The PDK used here is ASAP7 with modified .lib files: the timing, capacitance and power values were changed, while the .lef, .gds and wire RC files are unchanged. All results below are for the modified .lib, and differ from what the original PDK gives.

$ cat config.mk
export PLATFORM = asap7
export DESIGN_NAME = input_sr_window
export DESIGN_NICKNAME = d
export VERILOG_FILES = /design/src/rtl/input_sr_pkg.sv /design/src/rtl/input_sr_pop_sel.sv /design/src/rtl/input_sr_window.sv
export SDC_FILE = /design/constraint.sdc
export NUM_CORES = 1
export LEC_CHECK = 0
export ABC_AREA = 0
export ABC_CLOCK_PERIOD_IN_PS = 470
export BC_NLDM_LIB_FILES = /design/modified/asap7sc7p5t_AO_RVT_FF_nldm_211120.lib /design/modified/asap7sc7p5t_INVBUF_RVT_FF_nldm_220122.lib /design/modified/asap7sc7p5t_OA_RVT_FF_nldm_211120.lib /design/modified/asap7sc7p5t_SIMPLE_RVT_FF_nldm_211120.lib /design/modified/asap7sc7p5t_SEQ_RVT_FF_nldm_220123.lib
export BUFFER_PORTS_ARGS = -buffer_cell BUFx3_ASAP7_75t_R
export CELL_PAD_IN_SITES_DETAIL_PLACEMENT = 1
export CELL_PAD_IN_SITES_GLOBAL_PLACEMENT = 1
export CORE_AREA = 3 3 14.9 15.1
export CORNER = BC
export DETAILED_ROUTE_END_ITERATION = 10
export DIE_AREA = 0 0 17.9 18.1
export PLACE_DENSITY = 0.9
export SYNTH_ARGS = -nofsm -noshare
export SYNTH_HDL_FRONTEND = slang
export SYNTH_HIERARCHICAL = 1
export SYNTH_MINIMUM_KEEP_SIZE = 0
export SYNTH_SLANG_ARGS = --single-unit
$ cat constraint.sdc
# times in ps, capacitances in fF
create_clock -name clk -period 470 [get_ports clk]
set_clock_uncertainty 10 [all_clocks]
set_input_delay 23.5 -clock clk [delete_from_list [all_inputs] [get_ports clk]]
set_output_delay 23.5 -clock clk [all_outputs]
set_load 2 [all_outputs]
$ cat src/rtl/input_sr_pkg.sv
// Shared types and helpers for the input shift-register window.
// Error flag indices are used only when INPUT_SR_ERR_EN is defined.
package input_sr_pkg;

    localparam int ERR_OVF = 0;
    localparam int ERR_UNF = 1;

    typedef logic [1:0] err_t;

    function automatic int cnt_w(input int depth);
        return $clog2(depth + 1);
    endfunction

endpackage

$ cat src/rtl/input_sr_pop_sel.sv
// Combinational pop arbiter: the highest-index requested port that is available wins.
// It also flags multiple requests and requests made to unavailable ports.
module input_sr_pop_sel
    import input_sr_pkg::*;
#(
    parameter int NUM_PORTS = 2,
    parameter int DEPTH     = 4,
    localparam int CW       = cnt_w(DEPTH)
) (
    input  logic [NUM_PORTS-1:0] ren_i,
    input  logic [NUM_PORTS-1:0] avail_i,
    output logic [CW-1:0]        pop_o,
    output logic                 multi_o,
    output logic                 illegal_o
);

    always_comb begin
        pop_o     = '0;
        multi_o   = ($countones(ren_i) > 1);
        illegal_o = |(ren_i & ~avail_i);
        // Ascending scan, so the last legal hit is the highest index.
        for (int k = 0; k < NUM_PORTS; k++) begin
            if (ren_i[k] && avail_i[k]) begin
                pop_o = CW'(k + 1);
            end
        end
    end

endmodule

$ cat src/rtl/input_sr_window.sv
// Input shift register holding up to DEPTH words oldest-first, presenting a NUM_WORDS window
// and NUM_PORTS pop ports (port k pops k+1 words). Error flags are built only with INPUT_SR_ERR_EN.
module input_sr_window
    import input_sr_pkg::*;
#(
    parameter int DATA_WIDTH = 16,
    parameter int NUM_WORDS  = 2,
    parameter int DEPTH      = 4,
    parameter int NUM_PORTS  = 2
) (
    input  logic                            clk,
    input  logic                            reset,
    input  logic                            flush,
    input  logic [DATA_WIDTH-1:0]           data_in,
    input  logic                            wen,
    input  logic [NUM_PORTS-1:0]            ren,
    output logic [NUM_PORTS-1:0]            avail,
    output logic [NUM_WORDS*DATA_WIDTH-1:0] data_out,
    output logic [cnt_w(DEPTH)-1:0]         count,
    output err_t                            err
);

    localparam int CW = cnt_w(DEPTH);

    logic [DATA_WIDTH-1:0] mem_q [DEPTH];
    logic [DATA_WIDTH-1:0] mem_d [DEPTH];
    logic [CW-1:0]         count_q;
    logic [CW-1:0]         count_d;
    logic [CW-1:0]         pop;
    logic [CW-1:0]         after_pop;
    logic                  push_ok;

    // Handshake: ren[k] is honoured only in a cycle where avail[k] is high; avail
    // depends on registered count alone, so a consumer may use it to form ren.
    always_comb begin
        for (int k = 0; k < NUM_PORTS; k++) begin
            avail[k] = (int'(count_q) >= ((NUM_WORDS > k + 1) ? NUM_WORDS : k + 1));
        end
    end

`ifdef INPUT_SR_ERR_EN
    logic multi;
    logic illegal;
    err_t err_q;

    input_sr_pop_sel #(
        .NUM_PORTS (NUM_PORTS),
        .DEPTH     (DEPTH)
    ) u_pop_sel (
        .ren_i     (ren),
        .avail_i   (avail),
        .pop_o     (pop),
        .multi_o   (multi),
        .illegal_o (illegal)
    );

    // Flags are sticky; a flush cycle ignores wen/ren and so cannot raise them.
    always_ff @(posedge clk) begin
        if (reset) begin
            err_q <= '0;
        end else if (!flush) begin
            if (wen && !push_ok) err_q[ERR_OVF] <= 1'b1;
            if (multi || illegal) err_q[ERR_UNF] <= 1'b1;
        end
    end

    assign err = err_q;
`else
    input_sr_pop_sel #(
        .NUM_PORTS (NUM_PORTS),
        .DEPTH     (DEPTH)
    ) u_pop_sel (
        .ren_i     (ren),
        .avail_i   (avail),
        .pop_o     (pop),
        .multi_o   (),
        .illegal_o ()
    );

    assign err = '0;
`endif

    // The arbiter never grants more words than count holds, so this cannot wrap.
    assign after_pop = count_q - pop;
    assign push_ok   = wen && (int'(after_pop) < DEPTH);

    always_comb begin
        for (int i = 0; i < DEPTH; i++) begin
            mem_d[i] = '0;
            for (int j = 0; j < DEPTH; j++) begin
                if ((j == i + int'(pop)) && (j < int'(count_q))) begin
                    mem_d[i] = mem_q[j];
                end
            end
            if (push_ok && (int'(after_pop) == i)) begin
                mem_d[i] = data_in;
            end
        end
        count_d = push_ok ? after_pop + CW'(1) : after_pop;
    end

    always_ff @(posedge clk) begin
        if (reset || flush) begin
            count_q <= '0;
            for (int i = 0; i < DEPTH; i++) begin
                mem_q[i] <= '0;
            end
        end else begin
            count_q <= count_d;
            mem_q   <= mem_d;
        end
    end

    for (genvar g = 0; g < NUM_WORDS; g++) begin : g_window
        assign data_out[g*DATA_WIDTH +: DATA_WIDTH] = mem_q[g];
    end

    assign count = count_q;

endmodule

$ cat asap7_excerpts/config.mk
# From asap7/config.mk (excerpt)
# A value set with ?= is a default, which the design's own settings replace.
export DONT_USE_CELLS          = *x1p*_ASAP7* *xp*_ASAP7*
export DONT_USE_CELLS          += SDF* ICG*
export IO_PLACER_H             ?= M4
export IO_PLACER_V             ?= M5
export PLACE_DENSITY ?= 0.60
export MIN_ROUTING_LAYER       ?= M2
export MIN_CLK_ROUTING_LAYER   ?= M4
export MAX_ROUTING_LAYER       ?= M7
$ cat asap7_excerpts/tech.lef
# From asap7/lef/asap7_tech_1x_201209.lef (excerpt)
LAYER M1
  TYPE ROUTING ;
  DIRECTION VERTICAL ;
  PITCH 0.036 ;
  WIDTH 0.018 ;
END M1
LAYER M2
  TYPE ROUTING ;
  DIRECTION HORIZONTAL ;
  WIDTH 0.018 ;
  PITCH 0.045 0.036 ;
END M2
LAYER M3
  TYPE ROUTING ;
  DIRECTION VERTICAL ;
  PITCH 0.036 ;
  WIDTH 0.018 ;
END M3
LAYER M4
  TYPE ROUTING ;
  DIRECTION HORIZONTAL ;
  PITCH 0.048 ;
  WIDTH 0.024 ;
END M4
LAYER M5
  TYPE ROUTING ;
  DIRECTION VERTICAL ;
  PITCH 0.048 ;
  WIDTH 0.024 ;
END M5
LAYER M6
  TYPE ROUTING ;
  DIRECTION HORIZONTAL ;
  PITCH 0.064 ;
  WIDTH 0.032 ;
END M6
LAYER M7
  TYPE ROUTING ;
  DIRECTION VERTICAL ;
  PITCH 0.064 ;
  WIDTH 0.032 ;
  TYPE ROUTING ;
  DIRECTION VERTICAL ;
END M7
# From asap7/lef/asap7sc7p5t_28_R_1x_220121a.lef (excerpt)
SITE asap7sc7p5t
  CLASS CORE ;
  SIZE 0.054 BY 0.270 ;
END asap7sc7p5t
$ cat asap7_excerpts/setRC.tcl
# From asap7/setRC.tcl (excerpt)
# Resistance in kohm and capacitance in fF, per um of wire. Final timing uses extracted values instead.
set_layer_rc -layer M2 -resistance 4.62311E-02 -capacitance 1.84542E-01
set_layer_rc -layer M3 -resistance 3.63251E-02 -capacitance 1.53955E-01
set_layer_rc -layer M4 -resistance 2.03083E-02 -capacitance 1.89434E-01
set_layer_rc -layer M5 -resistance 1.93005E-02 -capacitance 1.71593E-01
set_layer_rc -layer M6 -resistance 1.18619E-02 -capacitance 1.76146E-01
set_layer_rc -layer M7 -resistance 1.25311E-02 -capacitance 1.47030E-01
set_wire_rc -signal -resistance 3.23151E-02 -capacitance 1.73323E-01
set_wire_rc -clock -resistance 5.13971E-02 -capacitance 1.44549E-01
$ cat asap7_excerpts/modified/cells.lib
/* modified .lib: these are not the original PDK's values */
/* Excerpt of the modified library that the flow read. Cells: for some kinds of gate, the type with
   the most instances after synthesis. It also covers part of the worst setup path after layout.
   Delay tables are given for some arcs of that path, cut to the rows and columns near its slews and
   loads. Of an arc's conditions, only those that set its delay on the path are kept. Further tables
   are examples, with their first few index points only. All files have the units and conditions of
   the first. Everything else is left out. */
/* /design/modified/asap7sc7p5t_AO_RVT_FF_nldm_211120.lib (modified) */
library (asap7sc7p5t_AO_RVT_FF_nldm_211120) {
  delay_model : table_lookup;
  capacitive_load_unit (1,ff);
  leakage_power_unit : "1pW";
  time_unit : "1ps";
  voltage_unit : "1V";
  input_threshold_pct_fall : 50;
  input_threshold_pct_rise : 50;
  nom_voltage : 0.77;
  output_threshold_pct_fall : 50;
  output_threshold_pct_rise : 50;
  slew_lower_threshold_pct_fall : 10;
  slew_lower_threshold_pct_rise : 10;
  slew_upper_threshold_pct_fall : 90;
  slew_upper_threshold_pct_rise : 90;
  lu_table_template (delay_template_7x7_x1) {
    variable_1 : input_net_transition;
    variable_2 : total_output_net_capacitance;
  }
  cell (AO21x1_ASAP7_75t_R) {
    area : 0.08748;
    leakage_power () {
      value : 49.2091;
    }
    pin (Y) {
      direction : output;
      function : "(A1 * A2) + (B)";
      timing () {
        related_pin : "A1";
        timing_sense : positive_unate;
        timing_type : combinational;
        cell_rise (delay_template_7x7_x1) {
          index_1 ("5, 10");
          index_2 ("0.72, 1.44, 2.88");
          values ( \
            "17.7199, 20.9889, 26.844", \
            "18.9816, 22.2559, 28.1033" \
          );
        }
      }
    }
    pin (A1) {
      direction : input;
      capacitance : 0.520807;
    }
    pin (A2) {
      direction : input;
      capacitance : 0.532705;
    }
    pin (B) {
      direction : input;
      capacitance : 0.532949;
    }
  }
}
/* /design/modified/asap7sc7p5t_INVBUF_RVT_FF_nldm_220122.lib (modified) */
library (asap7sc7p5t_INVBUF_RVT_FF_nldm_211120) {
  lu_table_template (delay_template_7x7_x1) {
    variable_1 : input_net_transition;
    variable_2 : total_output_net_capacitance;
  }
  power_lut_template (power_template_7x7_x1) {
    variable_1 : input_transition_time;
    variable_2 : total_output_net_capacitance;
  }
  cell (BUFx2_ASAP7_75t_R) {
    area : 0.0729;
    leakage_power () {
      value : 66.9735;
    }
    pin (Y) {
      direction : output;
      function : "A";
      timing () {
        related_pin : "A";
        timing_sense : positive_unate;
        timing_type : combinational;
        cell_rise (delay_template_7x7_x1) {
          index_1 ("5, 10");
          index_2 ("1.44, 2.88");
          values ( \
            "12.7047, 14.9943", \
            "14.2312, 16.5151" \
          );
        }
      }
      internal_power () {
        related_pin : "A";
        rise_power (power_template_7x7_x1) {
          index_1 ("5, 10, 20");
          index_2 ("1.44, 2.88");
          values ( \
            "0.223054, 0.233233", \
            "0.216377, 0.225241", \
            "0.210709, 0.216901" \
          );
        }
      }
    }
    pin (A) {
      direction : input;
      capacitance : 0.4097;
    }
  }
  cell (INVx1_ASAP7_75t_R) {
    area : 0.04374;
    leakage_power () {
      value : 24.4622;
    }
    pin (Y) {
      direction : output;
      function : "!A";
      timing () {
        related_pin : "A";
        timing_sense : negative_unate;
        timing_type : combinational;
        cell_rise (delay_template_7x7_x1) {
          index_1 ("80, 160");
          index_2 ("1.44, 2.88, 5.76");
          values ( \
            "22.2455, 30.8813, 44.0875", \
            "30.2867, 41.7928, 59.8126" \
          );
        }
      }
      internal_power () {
        related_pin : "A";
        rise_power (power_template_7x7_x1) {
          index_1 ("5, 10");
          index_2 ("0.72, 1.44, 2.88");
          values ( \
            "0.140503, 0.144705, 0.148153", \
            "0.13528, 0.137809, 0.140369" \
          );
        }
      }
    }
    pin (A) {
      direction : input;
      capacitance : 0.615344;
    }
  }
}
/* /design/modified/asap7sc7p5t_OA_RVT_FF_nldm_211120.lib (modified) */
library (asap7sc7p5t_OA_RVT_FF_nldm_211120) {
  lu_table_template (delay_template_7x7_x1) {
    variable_1 : input_net_transition;
    variable_2 : total_output_net_capacitance;
  }
  cell (OA211x2_ASAP7_75t_R) {
    area : 0.11664;
    pin (Y) {
      direction : output;
      function : "(A1 * B * C) + (A2 * B * C)";
      timing () {
        related_pin : "A2";
        timing_sense : positive_unate;
        timing_type : combinational;
        cell_fall (delay_template_7x7_x1) {
          index_1 ("5, 10, 20");
          index_2 ("5.76, 11.52");
          values ( \
            "29.3088, 36.9363", \
            "30.5863, 38.2264", \
            "33.5659, 41.2058" \
          );
        }
      }
    }
    pin (A1) {
      direction : input;
      capacitance : 0.519519;
    }
    pin (A2) {
      direction : input;
      capacitance : 0.547602;
    }
    pin (B) {
      direction : input;
      capacitance : 0.419536;
    }
    pin (C) {
      direction : input;
      capacitance : 0.429371;
    }
  }
  cell (OA21x2_ASAP7_75t_R) {
    area : 0.10206;
    leakage_power () {
      value : 65.1162;
    }
    pin (Y) {
      direction : output;
      function : "(A1 * B) + (A2 * B)";
    }
    pin (A1) {
      direction : input;
      capacitance : 0.593623;
    }
    pin (A2) {
      direction : input;
      capacitance : 0.62255;
    }
    pin (B) {
      direction : input;
      capacitance : 0.610868;
    }
  }
}
/* /design/modified/asap7sc7p5t_SIMPLE_RVT_FF_nldm_211120.lib (modified) */
library (asap7sc7p5t_SIMPLE_RVT_FF_nldm_250407) {
  lu_table_template (delay_template_7x7) {
    variable_1 : input_net_transition;
    variable_2 : total_output_net_capacitance;
  }
  cell (AND3x1_ASAP7_75t_R) {
    area : 0.08748;
    cell_leakage_power : 68.9961;
    leakage_power () {
      value : 68.9961;
    }
    pin (Y) {
      direction : output;
      function : "(A * B * C)";
      timing () {
        related_pin : "B";
        timing_sense : positive_unate;
        timing_type : combinational;
        cell_rise (delay_template_7x7) {
          index_1 ("10, 20, 40, 80");
          index_2 ("11.52, 23.04");
          values ( \
            "66.7525, 108.728", \
            "69.3995, 111.38", \
            "73.702, 115.701", \
            "79.517, 121.741" \
          );
        }
      }
    }
    pin (A) {
      direction : input;
      capacitance : 0.646789;
    }
    pin (B) {
      direction : input;
      capacitance : 0.606323;
    }
    pin (C) {
      direction : input;
      capacitance : 0.638963;
    }
  }
  cell (FAx1_ASAP7_75t_R) {
    area : 0.20412;
    cell_leakage_power : 94.5295;
    leakage_power () {
      value : 94.5295;
    }
    pin (CON) {
      direction : output;
      function : "(!A * !B) + (!A * !CI) + (!B * !CI)";
    }
    pin (SN) {
      direction : output;
      function : "(A * B * !CI) + (A * !B * CI) + (!A * B * CI) + (!A * !B * !CI)";
      timing () {
        related_pin : "CI";
        timing_sense : positive_unate;
        timing_type : combinational;
        when : "(!A * B)";
        cell_fall (delay_template_7x7) {
          index_1 ("10, 20");
          index_2 ("2.88, 5.76");
          values ( \
            "78.5109, 129.685", \
            "82.8805, 134.145" \
          );
        }
      }
    }
    pin (A) {
      direction : input;
      capacitance : 1.71636;
    }
    pin (B) {
      direction : input;
      capacitance : 1.88326;
    }
    pin (CI) {
      direction : input;
      capacitance : 1.38708;
    }
  }
  cell (NAND2x1_ASAP7_75t_R) {
    area : 0.08748;
    cell_leakage_power : 59.1485;
    leakage_power () {
      value : 59.1485;
    }
    pin (Y) {
      direction : output;
      function : "(!A) + (!B)";
      timing () {
        related_pin : "A";
        timing_sense : negative_unate;
        timing_type : combinational;
        cell_rise (delay_template_7x7) {
          index_1 ("10, 20, 40");
          index_2 ("5.76, 11.52");
          values ( \
            "20.4707, 34.0026", \
            "23.5422, 37.111", \
            "29.8061, 43.375" \
          );
        }
      }
    }
    pin (A) {
      direction : input;
      capacitance : 0.971082;
    }
    pin (B) {
      direction : input;
      capacitance : 0.972495;
    }
  }
  cell (NOR2x1_ASAP7_75t_R) {
    area : 0.08748;
    cell_leakage_power : 35.3221;
    leakage_power () {
      value : 35.3221;
    }
    pin (Y) {
      direction : output;
      function : "(!A * !B)";
      timing () {
        related_pin : "A";
        timing_sense : negative_unate;
        timing_type : combinational;
        cell_rise (delay_template_7x7) {
          index_1 ("5, 10, 20");
          index_2 ("0.72, 1.44, 2.88");
          values ( \
            "6.86443, 8.7756, 12.5136", \
            "8.09743, 10.0696, 13.8263", \
            "9.68593, 12.0373, 16.2116" \
          );
        }
      }
    }
    pin (A) {
      direction : input;
      capacitance : 1.07855;
    }
    pin (B) {
      direction : input;
      capacitance : 1.09315;
    }
  }
  cell (OR3x1_ASAP7_75t_R) {
    area : 0.08748;
    cell_leakage_power : 78.6312;
    leakage_power () {
      value : 78.6312;
    }
    pin (Y) {
      direction : output;
      function : "(A) + (B) + (C)";
      timing () {
        related_pin : "A";
        timing_sense : positive_unate;
        timing_type : combinational;
        cell_rise (delay_template_7x7) {
          index_1 ("5, 10, 20");
          index_2 ("0.72, 1.44, 2.88");
          values ( \
            "8.38785, 10.1355, 13.4113", \
            "9.56945, 11.3193, 14.6014", \
            "11.1834, 12.9585, 16.2855" \
          );
        }
      }
    }
    pin (A) {
      direction : input;
      capacitance : 0.594862;
    }
    pin (B) {
      direction : input;
      capacitance : 0.558;
    }
    pin (C) {
      direction : input;
      capacitance : 0.588104;
    }
  }
  cell (TIELOx1_ASAP7_75t_R) {
    area : 0.04374;
    cell_leakage_power : 1.48248;
    leakage_power () {
      value : 1.48248;
    }
    pin (L) {
      direction : output;
      function : "0";
    }
  }
  cell (XNOR2x2_ASAP7_75t_R) {
    area : 0.16038;
    cell_leakage_power : 158.996;
    leakage_power () {
      value : 158.996;
    }
    pin (Y) {
      direction : output;
      function : "(A * B) + (!A * !B)";
      timing () {
        related_pin : "A";
        timing_sense : non_unate;
        timing_type : combinational;
        cell_rise (delay_template_7x7) {
          index_1 ("5, 10");
          index_2 ("1.44, 2.88, 5.76");
          values ( \
            "32.1397, 35.6542, 41.9639", \
            "33.9306, 37.4534, 43.7568" \
          );
        }
      }
    }
    pin (A) {
      direction : input;
      capacitance : 0.974016;
    }
    pin (B) {
      direction : input;
      capacitance : 0.912906;
    }
  }
}
/* /design/modified/asap7sc7p5t_SEQ_RVT_FF_nldm_220123.lib (modified) */
library (asap7sc7p5t_SEQ_RVT_FF_nldm_220123) {
  lu_table_template (delay_template_7x7) {
    variable_1 : input_net_transition;
    variable_2 : total_output_net_capacitance;
  }
  power_lut_template (passive_power_template_7x1) {
    variable_1 : input_transition_time;
  }
  cell (DFFHQNx1_ASAP7_75t_R) {
    area : 0.2916;
    leakage_power () {
      value : 82.8839;
    }
    pin (QN) {
      direction : output;
      function : "IQN";
      timing () {
        related_pin : "CLK";
        timing_sense : non_unate;
        timing_type : rising_edge;
        cell_fall (delay_template_7x7) {
          index_1 ("10, 20, 40");
          index_2 ("2.88, 5.76, 11.52");
          values ( \
            "37.0617, 44.6804, 57.3765", \
            "39.3922, 47.0134, 59.7356", \
            "42.7633, 50.3844, 63.0976" \
          );
        }
      }
    }
    pin (CLK) {
      direction : input;
      capacitance : 0.50635;
      internal_power () {
        when : "(!D * !QN)";
        fall_power (passive_power_template_7x1) {
          index_1 ("5, 10, 20");
          values ( \
            "0.613148, 0.608199, 0.603794" \
          );
        }
      }
    }
    pin (D) {
      direction : input;
      capacitance : 0.602709;
    }
    ff (IQN,IQNN) {
      clocked_on : "CLK";
      next_state : "!D";
    }
  }
}
(results with the modified .lib)
* Word-level counts from Yosys, hierarchy flattened
Cells that the tools add are included. Widths: inputs -> output; s select.
Storage, ports and cells: logic and storage cells 87, register bits 67, input bits 22, output and inout bits 39
Cells by class: mux-type cells 23, reductions and logical operators 29, equality and inequality tests 19, order comparisons 6, add/sub/neg operators 5
Operators by type and width (count):
- $mux 16 | 20
- $logic_not 32->1 | 4
- $eq 2x32->1 const A | 3
- $eq 3x32->1 const A | 3
- $logic_and 1x1->1 | 23
- $eq 2x4->1 const A | 3
- $add 2x3->4 const A | 2
- $eq 3x3->1 const A | 2
- $eq 3x3->1 const B | 2
- $lt 1x3->1 const A | 2
- $lt 2x3->1 const A | 2
- $ne 5x1->1 const B | 1
- $add 1x3->4 const A | 1
- $ne 4x1->1 const B | 1
- $add 3x1->3 const B | 1
- $eq 2x3->1 const A | 1
- $eq 3x2->1 const B | 1
- $ge 3x2->1 const B | 1
- $logic_not 3->1 | 1
- $lt 3x3->1 const B | 1
- $mux 3 | 1
- $ne 3x1->1 const B | 1
- $sub 3x3->3 | 1
- $mux 2 | 1
- other kinds (3) | 3

* Depth between registers and ports, before layout
depth after elaboration 12, depth in mapped cells 13, depth with buffers taken out 9

* Hierarchy
Netlist, hierarchy kept.
By module, submodules not included:
- input_sr_window | cells an instance 529, instances 1, area an instance 63.029 um^2, seq. area each 19.537 um^2
- input_sr_pop_sel | cells an instance 9, instances 1, area an instance 0.700 um^2, seq. area each 0.000 um^2

* Worst setup path before layout
OpenSTA, ideal clock, no wires.
path kind reg-to-reg, from register count_q[1] (netlist: count[1]), to register mem_q, in the netlist data_out[0], arrival 375.0 ps, required time 447.0 ps, cell stages (with the launch flop) 12, library setup time 13.0 ps, clock period less this slack 398.1 ps, path slack 71.9 ps, path through DFFHQNx1 > NAND2x1 > INVx2 > OA211x2 > BUFx3 > AND2x2 > FAx1 > INVx1 > AND3x1 > BUFx2 > AND3x1 > OA31x2
Between the ends: longest elaborated chain between the ends 10, elaborated cells between the ends (all ways) 27, those cells by class 1 x add/sub; 6 x order compare; 4 x eq/ne; 6 x mux; 10 x reduce/logical
Ends and longest elaborated chain:
- start: declaration | RTL line input_sr_window.sv:27 | logic [CW-1:0] count_q;
- start signal: assignment | RTL line input_sr_window.sv:109 | count_q <= count_d;
- $ge 3x2->1 * | RTL line input_sr_window.sv:37 | avail[k] = (int'(count_q) >= ((NUM_WORDS > k + 1) ? NUM_WORDS : k + 1));
- net avail[0] | RTL line input_sr_window.sv:17 | output logic [NUM_PORTS-1:0] avail,
- $logic_and 1x1->1 | RTL line input_sr_pop_sel.sv:23 | if (ren_i[k] && avail_i[k]) begin
- $mux 1 | RTL line input_sr_pop_sel.sv:23
- $mux 2 * | RTL line input_sr_pop_sel.sv:23
- net pop[0] | RTL line input_sr_window.sv:29 | logic [CW-1:0] pop;
- parallel branches: the longest is 6 deep, another holds $sub 3x3->3
- end signal: assignment | RTL line input_sr_window.sv:110 | mem_q <= mem_d;
- end: declaration | RTL line input_sr_window.sv:25 | logic [DATA_WIDTH-1:0] mem_q [DEPTH];
Mark *: on every way through the listed nets, which the timed path passes. A chain may end at the register's enable or synchronous reset.

* Worst setup path in the final report
from register count_q[1] (netlist: count[1]), to register mem_q, in the netlist data_out[6]
Between the ends: longest elaborated chain between the ends 10, elaborated cells between the ends (all ways) 27, those cells by class 1 x add/sub; 6 x order compare; 4 x eq/ne; 6 x mux; 10 x reduce/logical
Ends and longest elaborated chain (RTL line):
- $ge 3x2->1 * | input_sr_window.sv:37
- $logic_and 1x1->1 | input_sr_pop_sel.sv:23
- $mux 1 | input_sr_pop_sel.sv:23
- $mux 2 * | input_sr_pop_sel.sv:23
- net pop[0] | input_sr_window.sv:29
- parallel branches: the longest is 6 deep, another holds $sub 3x3->3
Marks and branches as above.

* The excerpt's cells in the synthesized netlist
Instances and area:
- INVx1 | count 89, area 3.893 um^2
- BUFx2 | count 83, area 6.051 um^2
- DFFHQNx1 | count 67, area 19.537 um^2
- AND3x1 | count 36, area 3.149 um^2
- OR3x1 | count 35, area 3.062 um^2
- AO21x1 | count 34, area 2.974 um^2
- OA21x2 | count 22, area 2.245 um^2
- OA211x2 | count 18, area 2.100 um^2
- XNOR2x2 | count 3, area 0.481 um^2
- NOR2x1 | count 3, area 0.262 um^2
- TIELOx1 | count 2, area 0.087 um^2
- FAx1 | count 1, area 0.204 um^2
- NAND2x1 | count 1, area 0.087 um^2
- other types (18) | count 144, area 19.596 um^2
- total | count 538, area 63.729 um^2

* Worst setup path after layout, arc by arc
With extracted wires. A load is pins plus wire; the timer also models wire resistance, so a delay can differ from the table's value at that load.
Start of the path: path kind reg-to-reg, launch clock arrival 44.6 ps
Arcs:
- DFFHQNx1 | arc CLK->QN, edges rise->fall, wire delay to the input 0.0 ps, input transition 15.4 ps, fanout 5, load 5.15 fF, arc delay 44.1 ps, output arrival 88.7 ps
- NAND2x1 | arc A->Y, edges fall->rise, wire delay to the input 0.4 ps, input transition 31.8 ps, fanout 8, load 5.84 fF, arc delay 27.2 ps, output arrival 116.3 ps
- INVx2 | arc A->Y, edges rise->fall, wire delay to the input 0.3 ps, input transition 38.8 ps, fanout 1, load 0.60 fF, arc delay 7.0 ps, output arrival 123.5 ps
- OA211x2 | arc A2->Y, edges fall->fall, wire delay to the input 0.0 ps, input transition 9.1 ps, fanout 9, load 7.50 fF, arc delay 32.3 ps, output arrival 155.9 ps
- AND2x2 | arc B->Y, edges fall->fall, wire delay to the input 0.3 ps, input transition 26.9 ps, fanout 1, load 1.42 fF, arc delay 28.3 ps, output arrival 184.5 ps
- FAx1 | arc CI->SN, edges fall->fall, wire delay to the input 0.1 ps, input transition 10.6 ps, fanout 6, load 4.59 fF, arc delay 108.5 ps, output arrival 293.1 ps
- INVx1 | arc A->Y, edges fall->rise, wire delay to the input 0.3 ps, input transition 133.2 ps, fanout 2, load 1.54 fF, arc delay 28.3 ps, output arrival 321.7 ps
- AND3x1 | arc B->Y, edges rise->rise, wire delay to the input 0.1 ps, input transition 35.2 ps, fanout 16, load 15.76 fF, arc delay 86.8 ps, output arrival 408.6 ps
- AND3x1 | arc C->Y, edges rise->rise, wire delay to the input 3.7 ps, input transition 140.4 ps, fanout 1, load 1.39 fF, arc delay 40.0 ps, output arrival 452.3 ps
- OA31x2 | arc A3->Y, edges rise->rise, wire delay to the input 0.2 ps, input transition 20.6 ps, fanout 1, load 1.05 fF, arc delay 21.6 ps, output arrival 474.0 ps
At the end point: arrival 474.1 ps, required time 498.5 ps, path slack 24.4 ps

(results with the modified .lib)
==> summary.txt <==
Cells and area
  • Register area: 19.5 um^2
  • Final nets: 556
  • Final design utilization: 0.491
  • N_diodes: 0
  • Most common cell after layout, fill and taps aside: INVx1
  • Final instance area: 67.4 um^2
  • Share of layout cells above drive strength 1: 0.309
  • Multi-input logic area: 32.6 um^2
  • Synth-to-layout area growth: 6.25%
  • Commonest cells after routing, fill and taps aside: INVx1 (88), DFFHQNx1 (67), BUFx3 (61)
  • Fillers: 924

Routing
  • WL per Instance: 2.76 um
  • Vias/cell: 8.21
  • DRT iter0 DRCs: 141
  • DRC Markers: 0
  • Detailed Routing Iterations Pass 1: 4
  • Vias: 5,112
  • WL final: 1720 um
  • Remaining antenna violation count: 0

Timing
  • Final setup fails: 0
  • Min cycle time layout: 446 ps
  • Pins Over Slew Limit: 0
  • Final hold viol count: 0
  • Max Fclk: 2.24 GHz
  • Final cycle utilization of the critical path: 0.948
  • Setup TNS Final: 0 ps
  • Max_slew headroom: 0.481
  • RSZ-0062 raised after global routing: false
  • Least-Margin Pin Slew: 166 ps

Pwr
  • Internal: 0.377 mW
  • Leakage power: 28.2 nW
  • Seq pwr share: 0.345
  • PwrDens: 8770 nW/um^2
  • Sw Ratio: 0.362
  • Tot Pwr: 0.591 mW
  • Combinational Power Share: 0.369
  • Worst VDD drop: 2110 uV
  • Switching Power: 0.214 mW
  • Clock network fraction of design power: 0.286

Synth
  • Mapped Cells: 535
  • Mapped Avg Cell Area: 0.119 um^2
  • Cell Area, Synth: 63.5 um^2
  • Yosys warns: 33

Critical path
  • Slowest stage cell, crit path: FAx1
  • Worst reg2reg path depth: 9
  • Worst Setup Path Type: register to register
  • Critical Path Max Stage Delay: 108 ps
  • Worst Path Required: 499 ps
  • Critical path's most frequent cell: AND3x1
  • CP Cell Sequence: NAND2x1 -> INVx2 -> OA211x2 -> AND2x2 -> FAx1 -> INVx1 -> AND3x1 -> AND3x1 -> OA31x2
  • Crit path DAT: 474 ps
  • Type of origin of the critical path: register
  • Crit path max fanout: 16
  • Crit end category: register

Floorplan
  • I/O Pins: 61
  • Die height: 18.1 um
  • Initial core utilization: 0.462
  • # rows: 43
  • Core ar.: 137 um^2
  • Die footprint: 324 um^2
  • Die X: 17.9 um

Clocking
  • Worst skew pair latency: 45 ps
  • CTS tree: done
  • Clock transition at the registers of the reported paths: 16 ps
  • Postcts setup bufs: 0
  • Clk buf depth: 2
  • Clk sinks: 67
  • Max H-tree Level: 3
  • Clock Tree Root: BUFx4
  • CTS buffer count: 9

Hold path
  • Hold Crit Depth: 3
  • Hold Path Class: input pin to register

Placement
  • Number of port buffers: 58
  • Gpl congestion: 0.558
  • Total placed instance area: 64.0 um^2
  • Hpwl dp: 1140 um

Global routing
  • Total gr overflow: 0
  • Vias in the first global route: 4,649
  • Gr usage total: 0.0630
  • Largest net degree at the start of global routing: 39
  • First-pass GRT wire length: 2580 um

Run status
  • Outcome: complete, no violations

Run
  • Max_cap viols: 0
through the flow:
| stage | worst slack, ps | cells | hold slack, ps |
|---|---|---|---|
| after floorplan | 75.6 | 536 | 27.6 |
| after global placement | 47.6 | 587 | 29.2 |
| after detailed placement | 26.7 | 587 | 30.0 |
| after CTS | 29.6 | 619 | 0.198 |
| after global routing | 14.4 | 623 | 0.259 |
| final | 24.4 | 623 | 1.38 |
routing by layer:
metal  up-vias  GRT usage  routed length, um
M6           0          0                  0
M1        1826          -                  -
M5           0     0.0198                 78
M2        2742      0.129                567
M7           -          0                  0
M4          68     0.0256                240
M3         476      0.131                836
repair_timing:
| action | CTS | global route |
|---|---|---|
| hold buffers | 17 | 4 |
| resized for setup | 0 | 0 |
| hold endpoints to repair | 34 | 4 |
power by group through the flow:
stage	Sequential [mW]	Combinational [mW]	Clock (mW)
after detailed placement	0.211	0.212	0
final	0.204	0.218	0.169
after global placement	0.210	0.208	0
after CTS	0.204	0.215	0.170
after floorplan	0.209	0.181	0
after global routing	0.205	0.225	0.176
critical path: cells and delay by family (launching register included):
| family | cells | cell delay (ps) |
|---|---|---|
| and+or+nand+nor | 4 | 182 |
| DFF | 1 | 44 |
| AOI/OAI and AO/OA | 2 | 54 |
| buffers and inverters | 2 | 35 |
| adders and majority gates | 1 | 108 |
state kept, by name (all words and copies together) (netlist names):
name / cells
data_out: 32
mem_q: 32
count: 3
worst paths after layout:
path           startpoint           end  slack (ps)
max              count[1]   data_out[6]          24
min           data_in[11]     mem_q[11]           1
max reg2reg      count[1]   data_out[6]          24
min reg2reg  data_out[16]  data_out[16]          30
layout make-up:
type | instances | share of cell area
clock inverter | 2 | 0.00216
tie | 3 | 0.00195
timing repair buffer | 82 | 0.102
clock buffer | 13 | 0.0253
sequential | 67 | 0.290
tap | 86 | 0.0372
inverter | 90 | 0.0588
multi-input combinational | 280 | 0.483
Power figures use the tool's default switching activity.
